[config.mk]
export PLATFORM = asap7
export DESIGN_NAME = countdown_ctrl
export DESIGN_NICKNAME = d
export VERILOG_FILES = /design/src/rtl/countdown_ctrl_pkg.sv /design/src/rtl/countdown_ctrl_btn_edge.sv /design/src/rtl/countdown_ctrl.sv
export SDC_FILE = /design/constraint.sdc
export NUM_CORES = 1
export LEC_CHECK = 0
export BUFFER_PORTS_ARGS = -buffer_cell BUFx3_ASAP7_75t_R
export CAP_MARGIN = 10
export CORE_MARGIN = 3
export CORE_UTILIZATION = 59
export CORNER = BC
export DETAILED_ROUTE_END_ITERATION = 16
export HOLD_SLACK_MARGIN = 3.0
export PLACE_DENSITY = 0.92
export SLEW_MARGIN = 20
export SYNTH_ARGS = -nofsm -noshare
export SYNTH_HDL_FRONTEND = slang
export SYNTH_SLANG_ARGS = --single-unit
export TNS_END_PERCENT = 30
[constraint.sdc]
# times in ps, capacitances in fF
create_clock -name C_CLK -period 310 [get_ports C_CLK]
set_clock_uncertainty 20 [all_clocks]
set_input_delay 0 -clock C_CLK [delete_from_list [all_inputs] [get_ports C_CLK]]
set_output_delay 0 -clock C_CLK [all_outputs]
set_load 2 [all_outputs]
[src/rtl/countdown_ctrl_pkg.sv]
// Shared definitions for the BCD seconds countdown sequencer.
//
// Contents:
//   state_t    - FSM state encoding (IDLE, RUN, PAUSE, ALARM)
//   ONES_MAX   - largest legal ones digit
//   TENS_MAX   - largest legal tens digit
//   bcd_valid  - checks that a two-digit BCD preset is loadable
//   bcd_dec    - decrements a two-digit BCD value by one second
package countdown_pkg;

  typedef enum logic [1:0] {
    IDLE  = 2'd0,
    RUN   = 2'd1,
    PAUSE = 2'd2,
    ALARM = 2'd3
  } state_t;

  localparam logic [3:0] ONES_MAX = 4'd9;
  localparam logic [3:0] TENS_MAX = 4'd5;

  // A preset of 00 is rejected as well, since it would expire immediately.
  function automatic logic bcd_valid(input logic [7:0] value);
    return (value[3:0] <= ONES_MAX) && (value[7:4] <= TENS_MAX) &&
           (value != 8'h00);
  endfunction

  // Ones digit borrows from tens. Callers never decrement 00.
  function automatic logic [7:0] bcd_dec(input logic [7:0] value);
    logic [7:0] result;
    if (value[3:0] == 4'd0) begin
      result = {value[7:4] - 4'd1, ONES_MAX};
    end else begin
      result = {value[7:4], value[3:0] - 4'd1};
    end
    return result;
  endfunction

endpackage

[src/rtl/countdown_ctrl_btn_edge.sv]
// Rising-edge detector for a debounced button level.
//
// Ports:
//   C_CLK  in  1  system clock
//   RST    in  1  synchronous active-high reset
//   btn    in  1  debounced button level
//   rise   out 1  high while btn is 1 and was 0 on the previous cycle
//
// The history register resets to 1, so a button held through reset
// never produces an edge when reset is released.
module btn_edge (
  input  logic C_CLK,
  input  logic RST,
  input  logic btn,
  output logic rise
);

  logic btn_q;

  // Previous-cycle copy of the button level.
  always_ff @(posedge C_CLK) begin
    if (RST) begin
      btn_q <= 1'b1;
    end else begin
      btn_q <= btn;
    end
  end

  // Combinational so the sequencer reacts on the same edge that first
  // samples the button high.
  assign rise = btn & ~btn_q;

endmodule

[src/rtl/countdown_ctrl.sv]
// Sequencer for a two-digit BCD seconds countdown (00-59).
//
// Ports:
//   C_CLK     in  1  system clock, rising edge
//   RST       in  1  synchronous active-high reset
//   preset    in  8  BCD load value {tens, ones}, sampled on accepted start
//   start     in  1  debounced level, rising edge = start/restart
//   pause     in  1  debounced level, rising edge = pause/resume toggle
//   tick_en   out 1  one-cycle count-enable strobe, RUN only
//   cnt_load  out 1  one-cycle load strobe on every accepted start
//   remain    out 8  BCD remaining time {tens, ones}
//   state     out 2  current FSM state (countdown_pkg::state_t encoding)
//   alarm     out 1  high during ALARM
//   err       out 1  one-cycle pulse when a start is rejected
//   busy      out 1  high in RUN or PAUSE
//
// Parameters:
//   TICK_DIV     C_CLK cycles per one-second tick (>= 2)
//   ALARM_TICKS  ticks the alarm stays asserted after expiry (>= 1)
module countdown_ctrl
  import countdown_pkg::*;
#(
  parameter int TICK_DIV    = 50000000,
  parameter int ALARM_TICKS = 3
) (
  input  logic       C_CLK,
  input  logic       RST,
  input  logic [7:0] preset,
  input  logic       start,
  input  logic       pause,
  output logic       tick_en,
  output logic       cnt_load,
  output logic [7:0] remain,
  output logic [1:0] state,
  output logic       alarm,
  output logic       err,
  output logic       busy
);

  localparam int PRESC_W = $clog2(TICK_DIV);
  localparam int ALM_W   = $clog2(ALARM_TICKS + 1);

  localparam logic [PRESC_W-1:0] PRESC_LAST = PRESC_W'(TICK_DIV - 1);
  localparam logic [ALM_W-1:0]   ALM_LAST   = ALM_W'(ALARM_TICKS - 1);

  state_t             st, st_nxt;
  logic [PRESC_W-1:0] presc, presc_nxt;
  logic [ALM_W-1:0]   alm_cnt, alm_cnt_nxt;
  logic [7:0]         remain_nxt;
  logic               tick_nxt, load_nxt, err_nxt, alarm_nxt, busy_nxt;
  logic               start_rise, pause_rise;

  btn_edge u_start_edge (
    .C_CLK (C_CLK),
    .RST   (RST),
    .btn   (start),
    .rise  (start_rise)
  );

  btn_edge u_pause_edge (
    .C_CLK (C_CLK),
    .RST   (RST),
    .btn   (pause),
    .rise  (pause_rise)
  );

  assign state = st;

  // Register every FSM output so the display and datapath only see
  // glitch-free values that change on the clock edge.
  always_ff @(posedge C_CLK) begin
    if (RST) begin
      st       <= IDLE;
      presc    <= '0;
      alm_cnt  <= '0;
      remain   <= 8'h00;
      tick_en  <= 1'b0;
      cnt_load <= 1'b0;
      err      <= 1'b0;
      alarm    <= 1'b0;
      busy     <= 1'b0;
    end else begin
      st       <= st_nxt;
      presc    <= presc_nxt;
      alm_cnt  <= alm_cnt_nxt;
      remain   <= remain_nxt;
      tick_en  <= tick_nxt;
      cnt_load <= load_nxt;
      err      <= err_nxt;
      alarm    <= alarm_nxt;
      busy     <= busy_nxt;
    end
  end

  // Next-state logic. A start edge outranks everything else, including a
  // simultaneous pause edge, which is dropped even if the start is
  // rejected. The prescaler only advances in RUN and ALARM; in PAUSE it
  // stays frozen so resuming keeps the phase of the current second.
  always_comb begin
    st_nxt      = st;
    presc_nxt   = presc;
    alm_cnt_nxt = alm_cnt;
    remain_nxt  = remain;
    tick_nxt    = 1'b0;
    load_nxt    = 1'b0;
    err_nxt     = 1'b0;
    alarm_nxt   = alarm;

    if (start_rise) begin
      if (bcd_valid(preset)) begin
        st_nxt      = RUN;
        presc_nxt   = '0;
        alm_cnt_nxt = '0;
        remain_nxt  = preset;
        load_nxt    = 1'b1;
        alarm_nxt   = 1'b0;
      end else begin
        err_nxt = 1'b1;
      end
    end else begin
      case (st)
        IDLE: begin
        end
        RUN: begin
          if (pause_rise) begin
            st_nxt = PAUSE;
          end else if (presc == PRESC_LAST) begin
            presc_nxt  = '0;
            tick_nxt   = 1'b1;
            remain_nxt = bcd_dec(remain);
            if (remain == 8'h01) begin
              st_nxt      = ALARM;
              alarm_nxt   = 1'b1;
              alm_cnt_nxt = '0;
            end
          end else begin
            presc_nxt = presc + PRESC_W'(1);
          end
        end
        PAUSE: begin
          if (pause_rise) begin
            st_nxt = RUN;
          end
        end
        ALARM: begin
          if (presc == PRESC_LAST) begin
            presc_nxt = '0;
            if (alm_cnt == ALM_LAST) begin
              st_nxt      = IDLE;
              alarm_nxt   = 1'b0;
              alm_cnt_nxt = '0;
            end else begin
              alm_cnt_nxt = alm_cnt + ALM_W'(1);
            end
          end else begin
            presc_nxt = presc + PRESC_W'(1);
          end
        end
        default: begin
          st_nxt = IDLE;
        end
      endcase
    end

    busy_nxt = (st_nxt == RUN) || (st_nxt == PAUSE);
  end

endmodule

==> results by group, run 1 <==
Yosys
  – Mapped Area: 37.65 um^2
  – Synth top area share: 0.3486
  – Syn Inst Count: 296
  – Main synth FF type: DFFHQNx1
  – Warnings from Yosys: 1
  – Syn avg cell area: 0.1272 um^2
  – Sequential-to-total area share from yosys stat: 0.3486
  – Dominant cells by area after synthesis: DFFHQNx1 (35%), NAND2x1 (5.3%), OA211x2 (4.6%)
  – Synth area leader: DFFHQNx1
  – Synth async-reset ratio: 0
  – Synthesis-stage register bit count: 45
  – Syn Nets: 308
  – Most numerous cell in the Yosys netlist: DFFHQNx1
  – Top cells by count, synth: DFFHQNx1 (45), INVx1 (26), NAND2x1 (23)
  – Unique masters post-synth: 34

Setup path
  – Most used cell, CP: BUFx2
  – CP max stage cell: DFFHQNx1
  – Critical Path Max Stage Delay: 53 ps
  – Critical Path RT: 325 ps
  – Worst setup EP type: register
  – Startpoint Class: register
  – CP max FO: 7
  – Crit-path cells: OR4x1, BUFx3, OR3x1, OR5x1, NAND2x1, OA21x2, BUFx2, OA211x2, BUFx2
  – WP data arrival: 320 ps
  – Setup CP Type: reg2reg

Global route
  – Vias in the first global route: 3078
  – GRT overflow: 0
  – First-pass GRT wire length: 1503 um
  – Largest net degree at the start of global routing: 25
  – GRT Util Overall: 0.05876

Clocking
  – Cts bufs inserted: 5
  – Deepest clock path buffer count: 2
  – CTS H-tree depth: 2
  – CTS tree: built
  – Clk slew on worst S/H paths: 33 ps
  – Post-CTS Setup Repair Bufs: 0
  – Worst-Skew Late Latency: 42 ps
  – Clk root buf: BUFx2
  – Clock sink count: 45

STA
  – Setup Total Neg Slack: 0 ps
  – Final setup viols: 0
  – Hold WS: 9.253 ps
  – Max Slew Vio Count: 0
  – Min cycle time layout: 304.9 ps
  – Unrepaired setup endpoints after global routing: false
  – Max transition margin: 0.7425
  – Final Hold Fails: 0
  – Setup ws final: 5.103 ps
  – Actual transition at the worst max-transition pin: 82.41 ps
  – Fmax: 3.280 GHz
  – Period utilization: 0.9835

Die
  – Ports: 27
  – Core Box Area: 60.01 um^2
  – Initial Util: 0.6273
  – Die height: 13.99 um
  – Row count: 28
  – Chip width: 13.99 um
  – Die area: 195.6 um^2

Power and ir drop
  – Leakage: 29.70 nW
  – Worst IR Drop VDD: 0.003026 V
  – Pwr/cell area: 9424 nW/um^2
  – Pwr Total: 429.7 uW

Detailed routing
  – M3 wire length: 481 um
  – DRT M2 WL: 294 um
  – Pre-antenna DRT Iters: 4
  – Routed wire per std cell: 2.247 um
  – Via count: 3355
  – DRC: 0
  – DRT antenna net count: 0
  – Via-to-Cell Ratio: 7.821
  – Routed wire length: 964 um
  – Routed M4 length: 103 um
  – DR iter-0 viols: 112

Final layout
  – Share of cells above drive strength 1: 0.4209
  – Diodes inserted: 0
  – Final net count: 384
  – Area growth syn-to-layout: 21.11%

Placed design
  – PortBufs: 26
  – Post-Place Setup Slack: 28.28 ps
  – Hpwl dp: 575 um
  – Final Wtd Congestion: 0.5578

Job
  – Max_cap viols: 0

Run status
  – Outcome: completed

Hold path
  – Hold WC Path Type: in2reg
==> path summary, 6_finish.rpt <==
kind                             endpoint  slack, ps      start  cells after the start
worst min-delay path            remain[1]          9        RST                      6
worst max-delay path            remain[0]          5   presc[0]                      9
worst min register to register  presc[11]         25  presc[11]                      1
worst max register to register  remain[0]          5   presc[0]                      9
==> report_power, final <==
part,total [mW],internal [mW],switching (mW)
logic,0.0592,0.0285,0.0306
clock network,0.146,0.0730,0.0732
registers,0.224,0.221,0.00322
total,0.430,0.323,0.107
==> metrics by stage <==
step | util | instance area, um^2 | cells
after CTS | 0.7597 | 45.59 | 429
after detailed placement | 0.6880 | 41.29 | 375
final | 0.7597 | 45.59 | 429
after global placement | 0.6880 | 41.29 | 375
after global routing | 0.7597 | 45.59 | 429
after floorplan | - | 37.65 | 296
==> state kept, by name, indices dropped and copies added (netlist names), 2 cells and up <==
signal   count
alm_cnt      2
presc       26
remain       8
state        2
==> cells by family (layout without fill, tap and decap cells) <==
group / Yosys count / count (layout) / synth area share
AND/OR/NAND/NOR: 142 / 142 / 0.3563
AO/OA/AOI/OAI: 66 / 66 / 0.2153
flip-flops: 45 / 45 / 0.3486
buffers and inverters: 38 / 115 / 0.05809
XOR/XNOR: 5 / 5 / 0.02169
==> final cells by class <==
type                    count  area, um^2
multi-input cells         213       22.34
well taps                  56       1.633
fillers                   234       14.42
clock buffers               8      0.9477
repair buffers             81       6.415
inverters                  26       1.137
flip-flops and latches     45       13.12
==> worst max-delay path, delay by kind of cell (launching register included) <==
family / cells / cell delay, ps
simple gates: 4 / 138
flops: 1 / 53
buf+inv: 3 / 45
compound gates: 2 / 39
==> cell usage in the layout (no fill, tap or decap), types with 3 or more instances in the layout <==
cell type | Yosys | routed
BUFx2 | 8 | 53
DFFHQNx1 | 45 | 45
BUFx3 | 2 | 35
INVx1 | 26 | 26
NAND2x1 | 23 | 23
AND3x1 | 19 | 19
OR3x1 | 18 | 18
AND2x2 | 17 | 17
OR2x2 | 15 | 15
OA211x2 | 15 | 15
NOR2x1 | 15 | 15
AO21x1 | 13 | 13
OAI21x1 | 12 | 12
OR4x1 | 9 | 9
AOI211x1 | 8 | 8
OR4x2 | 5 | 5
OR5x1 | 5 | 5
OA21x2 | 5 | 5
AND5x1 | 5 | 5
AND4x1 | 4 | 4
XOR2x2 | 4 | 4
AOI21x1 | 4 | 4
AO221x1 | 3 | 3
OR3x4 | 3 | 3
AO32x1 | 3 | 3
==> layer usage <==
metal	global-route usage	up-vias	part of all wire
M7	0	-	0
M5	0.03019	0	0.087
M4	0.01678	81	0.11
M3	0.1264	340	0.50
M6	0	0	0
M2	0.1103	1721	0.30
M1	-	1213	-
==> repair_timing <==
| action | in CTS | in global routing |
|---|---|---|
| hold endpoints to repair | 25 | 0 |
| gates resized for setup | 0 | 0 |
| hold buffers | 46 | 0 |
Power figures use the tool's default switching activity.
==> inputs of run 2 (changes only) <==
BUFFER_PORTS_ARGS = default   (was -buffer_cell BUFx3_ASAP7_75t_R)
CORE_UTILIZATION = 63   (was 59)
DONT_BUFFER_PORTS = 1   (was default)
==> run 2 against run 1 <==
Flip-flop and latch count stayed put; via count fell by 2.5%; first-iteration DRC count rose by 25%; utilization rose by 3.5 points; die area shrank 3.6%; combinational power is 3% lower; wire length is 0.52% lower; critical path type unchanged; critical endpoint is now remain[7].
==> results by group, run 2 (same netlist as run 1, synthesis figures left out) <==
Die
  – Die area: 188.5 um^2 (-3.6%)
  – Initial Util: 0.6735 (+0.04613)
  – Core Box Area: 55.90 um^2 (-6.9%)
  – Ports: 27 (unchanged)
  – Die height: 13.73 um (-1.8%)
  – Chip width: 13.73 um (-1.8%)
  – Row count: 27 (-3.6%)

Placed design
  – Final Wtd Congestion: 0.5442 (-2.4%)
  – Hpwl dp: 566.9 um (-1.4%)
  – PortBufs: 0 (-100%)
  – Post-Place Setup Slack: 13.27 ps (-15.01 ps)

Clocking
  – Clk slew on worst S/H paths: 30 ps (-3 ps)
  – Clock sink count: 45 (unchanged)
  – Worst-Skew Late Latency: 41 ps (about the same)
  – Deepest clock path buffer count: 2 (unchanged)
  – CTS H-tree depth: 2 (unchanged)
  – Clk root buf: BUFx2
  – Post-CTS Setup Repair Bufs: 0 (unchanged)
  – CTS tree: built
  – Cts bufs inserted: 5 (unchanged)

Final layout
  – Number of flip-flops in the largest register: 26 (unchanged)
  – Biggest register: presc
  – Share of cells above drive strength 1: 0.4110 (-0.009953)
  – Area growth syn-to-layout: 17.97%
  – Final net count: 378 (-1.6%)
  – Fillers: 214 (-8.5%)
  – Largest regs: presc x26, remain x8
  – Commonest non-fill, non-tap cells in the layout: BUFx2 (72), DFFHQNx1 (45), INVx1 (26)
  – Most common cell after layout, fill and taps aside: BUFx2
  – Diodes inserted: 0 (unchanged)

STA
  – Setup Total Neg Slack: 0 ps (unchanged)
  – Max Slew Vio Count: 0 (unchanged)
  – Final setup viols: 0 (unchanged)
  – Fmax: 3.267 GHz (-0.38%)
  – Setup ws final: 3.925 ps (-1.177 ps)
  – Hold WS: 4.561 ps (-4.691 ps)
  – Final Hold Fails: 0 (unchanged)
  – Min cycle time layout: 306.1 ps (+1.177 ps)
  – Unrepaired setup endpoints after global routing: false
  – Max transition margin: 0.7594 (+0.01692)
  – Actual transition at the worst max-transition pin: 76.99 ps (-5.415 ps)
  – Period utilization: 0.9873 (+0.003797)

Detailed routing
  – Via-to-Cell Ratio: 7.807 (-0.18%)
  – Routed wire per std cell: 2.289 um (+1.9%)
  – Routed wire length: 959 um (-0.52%)
  – Via count: 3271 (-2.5%)
  – Pre-antenna DRT Iters: 4 (unchanged)
  – DR iter-0 viols: 140 (+25%)
  – DRC: 0 (unchanged)
  – DRT antenna net count: 0 (unchanged)

Power and ir drop
  – Worst IR Drop VDD: 0.002243 V (-26%)
  – Pwr/cell area: 8911 nW/um^2 (-5.4%)
  – Pwr Total: 395.7 uW (-7.9%)
  – Leakage: 28.46 nW (-4.2%)

Global route
  – First-pass GRT wire length: 1493 um (-0.67%)
  – Gr busiest metal: M3
  – Largest net degree at the start of global routing: 23 (-8.0%)
  – Global Route M2 Usage: 0.1195 (+0.009187)
  – M3 usage: 0.1297 (+0.003272)
  – Vias in the first global route: 2980 (-3.2%)
  – GRT Util Overall: 0.05904 (+0.0002808)
  – M4 Usage GRT: 0.01318 (-0.003599)
  – GRT overflow: 0 (unchanged)

Setup path
  – Critical Path Max Stage Delay: 49 ps (-4 ps)
  – CP max stage cell: OR5x1
  – WP data arrival: 319 ps (about the same)
  – Crit-path cells: AND2x2, BUFx2, BUFx3, OR3x1, OR5x1, AO21x1, OR2x2, BUFx2, AOI21x1, BUFx2
  – CP delay by family, top: simple AND/OR/NAND/NOR gates
  – Setup CP Type: reg2reg
  – R2r setup slk: 4 ps (about the same)
  – R2r worst-path depth: 10 (+1)
  – Most used cell, CP: BUFx2
  – Count of buffer and inverter cells on the critical path: 4 (+1)
  – WP depth: 10 (+1)
  – CP max FO: 17 (+10)
  – Startpoint Class: register
  – Critical Path RT: 323 ps (-2 ps)
  – Worst setup EP type: register

Hold path
  – Hold WC Path Type: in2reg
  – Hold Path Stages: 6 (unchanged)

Run status
  – Outcome: completed

Job
  – Max_cap viols: 0 (unchanged)
==> run 2: layout make-up <==
cell class                 instances  area, um^2  area share
tap                               54       1.575     0.03546
inverter                          26       1.137     0.02561
timing repair buffer              75       5.584      0.1257
clock buffer                       6      0.5978     0.01346
sequential                        45       13.12      0.2955
multi-input combinational        213       22.39      0.5043
==> run 2: report_power, final <==
group	internal [mW]	switching, mW	total [mW]
registers	0.221	0.00282	0.224
logic	0.0272	0.0302	0.0574
clock network	0.0439	0.0706	0.115
==> run 2: worst min-delay path, delay by kind of cell <==
family	cells	cell delay [ps]
buffers and inverters	5	63
AND/OR/NAND/NOR	1	16
==> run 2: what timing repair did <==
action                                 4_1_cts  5_1_grt
endpoints found under the hold margin       45        0
resized for setup                            0        1
setup endpoints to repair                    0        2
hold buffers                                67        0
==> run 2: layer usage <==
layer,vias to the layer above,wire [um]
M1,1199,-
M2,1715,305
M3,290,502
M4,67,100
M5,0,51
M6,0,0
M7,-,0
==> run 2: path summary, 6_finish.rpt <==
kind,startpoint,endpoint
worst max-delay path,u_start_edge.btn_q,remain[7]
worst min-delay path,start,u_start_edge.btn_q
worst max register to register,u_start_edge.btn_q,remain[7]
worst min register to register,presc[11],presc[11]
==> run 2: through the flow <==
stage | instances | utilization | area [um^2]
final | 419 | 0.7945 | 44.41
after global placement | 346 | 0.6954 | 38.87
after floorplan | 296 | - | 37.65
after detailed placement | 346 | 0.6954 | 38.87
after global routing | 419 | 0.7945 | 44.41
after CTS | 419 | 0.7934 | 44.35
==> inputs of run 3 (changes only) <==
HOLD_SLACK_MARGIN = 5.0   (was 3.0)
PLACE_DENSITY = 0.81   (was 0.92)
clock period = 350 ps   (was 310 ps; I/O delays follow)
==> run 3 against run 2 <==
Clock power decreased by 21%; worst setup slack improved by 38 ps; sequential power decreased by 12%; flip-flop and latch count unchanged; total power decreased by 14%; final cell count unchanged; first-iteration DRC count decreased by 54%; register-to-register slack improved by 38 ps; non-clock buffer count decreased by 1; combinational power decreased by 15%; critical endpoint is now remain[1]; largest power group unchanged.
==> results by group, run 3 (same netlist as run 1, synthesis figures left out) <==
Power and ir drop
  – Leakage: 27.87 nW (-2.1%)
  – Pwr/cell area: 7666 nW/um^2 (-14%)
  – Worst IR Drop VDD: 0.002230 V (-0.60%)

Global route
  – Largest net degree at the start of global routing: 27 (+17%)
  – Vias in the first global route: 2776 (-6.8%)
  – Global Route M2 Usage: 0.1108 (-0.008705)
  – GRT Util Overall: 0.05293 (-0.006108)
  – GRT overflow: 0 (unchanged)
  – M4 Usage GRT: 0.01627 (+0.003090)
  – First-pass GRT wire length: 1343 um (-10%)
  – M3 usage: 0.1064 (-0.02328)
  – Gr busiest metal: M2

STA
  – Setup Total Neg Slack: 0 ps (unchanged)
  – Min cycle time layout: 308.3 ps (+2.185 ps)
  – Final Hold Fails: 0 (unchanged)
  – Max transition margin: 0.7487 (-0.01069)
  – Fmax: 3.244 GHz (-0.71%)
  – Actual transition at the worst max-transition pin: 80.41 ps (+3.422 ps)
  – Period utilization: 0.8807 (-0.1066)
  – Final setup viols: 0 (unchanged)
  – Unrepaired setup endpoints after global routing: false
  – Hold WS: 6.641 ps (+2.079 ps)
  – Max Slew Vio Count: 0 (unchanged)

Final layout
  – Commonest non-fill, non-tap cells in the layout: BUFx2 (78), DFFHQNx1 (45), INVx1 (26)
  – Area growth syn-to-layout: 17.27%
  – Biggest register: presc
  – Most common cell after layout, fill and taps aside: BUFx2
  – Final Non-Filler Cells: 419 (unchanged)
  – Largest regs: presc x26, remain x8
  – Final Cell Area: 44.15 um^2 (-0.59%)
  – Diodes inserted: 0 (unchanged)
  – Number of flip-flops in the largest register: 26 (unchanged)
  – Fin util: 0.7898 (-0.004695)
  – Final net count: 377 (-0.26%)
  – Share of cells above drive strength 1: 0.4082 (-0.002740)

Placed design
  – Placed cell count: 340 (-1.7%)
  – Hpwl dp: 533.8 um (-5.8%)
  – Cell area after placement: 38.35 um^2 (-1.4%)
  – Final Wtd Congestion: 0.5604 (+3.0%)
  – PortBufs: 0 (unchanged)

Setup path
  – Critical Path Source: presc[0]
  – Critical Path RT: 365 ps (+42 ps)
  – RR Endpoint: remain[1]
  – R2R Path Start: presc[0]
  – Startpoint Class: register
  – Worst setup EP type: register
  – R2r setup slk: 42 ps (+38 ps)
  – WP data arrival: 323 ps (+4 ps)
  – Worst setup path endpoint: remain[1]
  – CP max FO: 7 (-10)
  – Setup CP Type: reg2reg
  – R2r worst-path depth: 9 (-1)

Die
  – Row count: 27 (unchanged)
  – Ports: 27 (unchanged)
  – Initial Util: 0.6735 (unchanged)
  – Chip width: 13.73 um (unchanged)
  – Die height: 13.73 um (unchanged)
  – Die area: 188.5 um^2 (unchanged)
  – Core Box Area: 55.90 um^2 (unchanged)

Clocking
  – Clk root buf: BUFx2
  – Deepest clock path buffer count: 2 (unchanged)
  – Worst-Skew Late Latency: 41 ps (about the same)
  – CTS tree: built
  – Cts bufs inserted: 5 (unchanged)
  – Clk slew on worst S/H paths: 28 ps (-2 ps)
  – Quantity of gates resized following cts: 0 (unchanged)
  – Clock sink count: 45 (unchanged)
  – CTS H-tree depth: 2 (unchanged)
  – Post-CTS Setup Repair Bufs: 0 (unchanged)
  – Hold-fix buffers at CTS: 72 (+7.5%)

Job
  – Max_cap viols: 0 (unchanged)

Detailed routing
  – DR iter-0 viols: 65 (-54%)
  – Via count: 3082 (-5.8%)
  – Routed wire length: 849 um (-11%)
  – Via-to-Cell Ratio: 7.356 (-5.8%)
  – DRC: 0 (unchanged)
  – DRT antenna net count: 0 (unchanged)
  – Pre-antenna DRT Iters: 4 (unchanged)
  – Routed wire per std cell: 2.026 um (-11%)

Hold path
  – Worst Hold Launch: RST
  – Hold WC Path Type: in2reg

Run status
  – Outcome: completed
run 3: cell types whose count changed in the layout (fill, tap and decap cells not counted):
cell,change
BUFx3,-6
BUFx12,-1
NAND2x2,-1
BUFx2,+6
BUFx4f,+1
NAND2x1,+1
run 3: worst max-delay path: stages (launching register included):
cell	delay, ps
DFFHQNx1	53
OR4x1	32
BUFx3	20
OR3x1	24
OR5x1	50
NAND2x1	34
OA211x2	26
BUFx2	13
OA21x2	14
BUFx2	13
run 3: worst min-delay path by stage:
| stage | slack (ps) | cells past startpoint | endpoint |
|---|---|---|---|
| 3_5_place_dp | -22 | 1 | presc[0] |
| 5_1_grt | 7 | 7 | alarm |
| 6_report | 7 | 7 | alarm |
| 3_3_place_gp | -22 | 1 | presc[0] |
| 2_1_floorplan | -15 | 1 | u_pause_edge.btn_q |
| 4_1_cts | 6 | 7 | alarm |
run 3: stage by stage:
step / power [mW] / worst slack [ps]
4_1_cts: 0.3360 / 49.19
6_report: 0.3384 / 41.74
5_1_grt: 0.3453 / 36.19
2_1_floorplan: 0.2348 / 59.65
3_3_place_gp: 0.2346 / 54.73
3_5_place_dp: 0.2348 / 53.24
run 3: report_power, final:
| group | total, mW | switching [mW] | leakage, nW | internal [mW] |
|---|---|---|---|---|
| clock | 0.0912 | 0.0613 | 0.348 | 0.0299 |
| sequential | 0.198 | 0.00272 | 7.37 | 0.196 |
| combinational | 0.0488 | 0.0254 | 20.2 | 0.0234 |
| total | 0.338 | 0.0894 | 27.9 | 0.249 |
run 3: cell type report:
class	count	area, um^2
Clock buffer	7	0.5540
Fill cell	242	11.75
Inverter	26	1.137
Multi-Input combinational cell	213	22.34
Sequential cell	45	13.12
Tap cell	54	1.575
Timing Repair Buffer	74	5.424
run 3: per-layer routing:
| layer | vias up | part of all wire | wire length [um] |
|---|---|---|---|
| M1 | 1197 | - | - |
| M2 | 1592 | 0.33 | 283 |
| M3 | 233 | 0.48 | 408 |
| M4 | 60 | 0.12 | 101 |
| M5 | 0 | 0.065 | 55 |
| M6 | 0 | 0 | 0 |
| M7 | - | 0 | 0 |
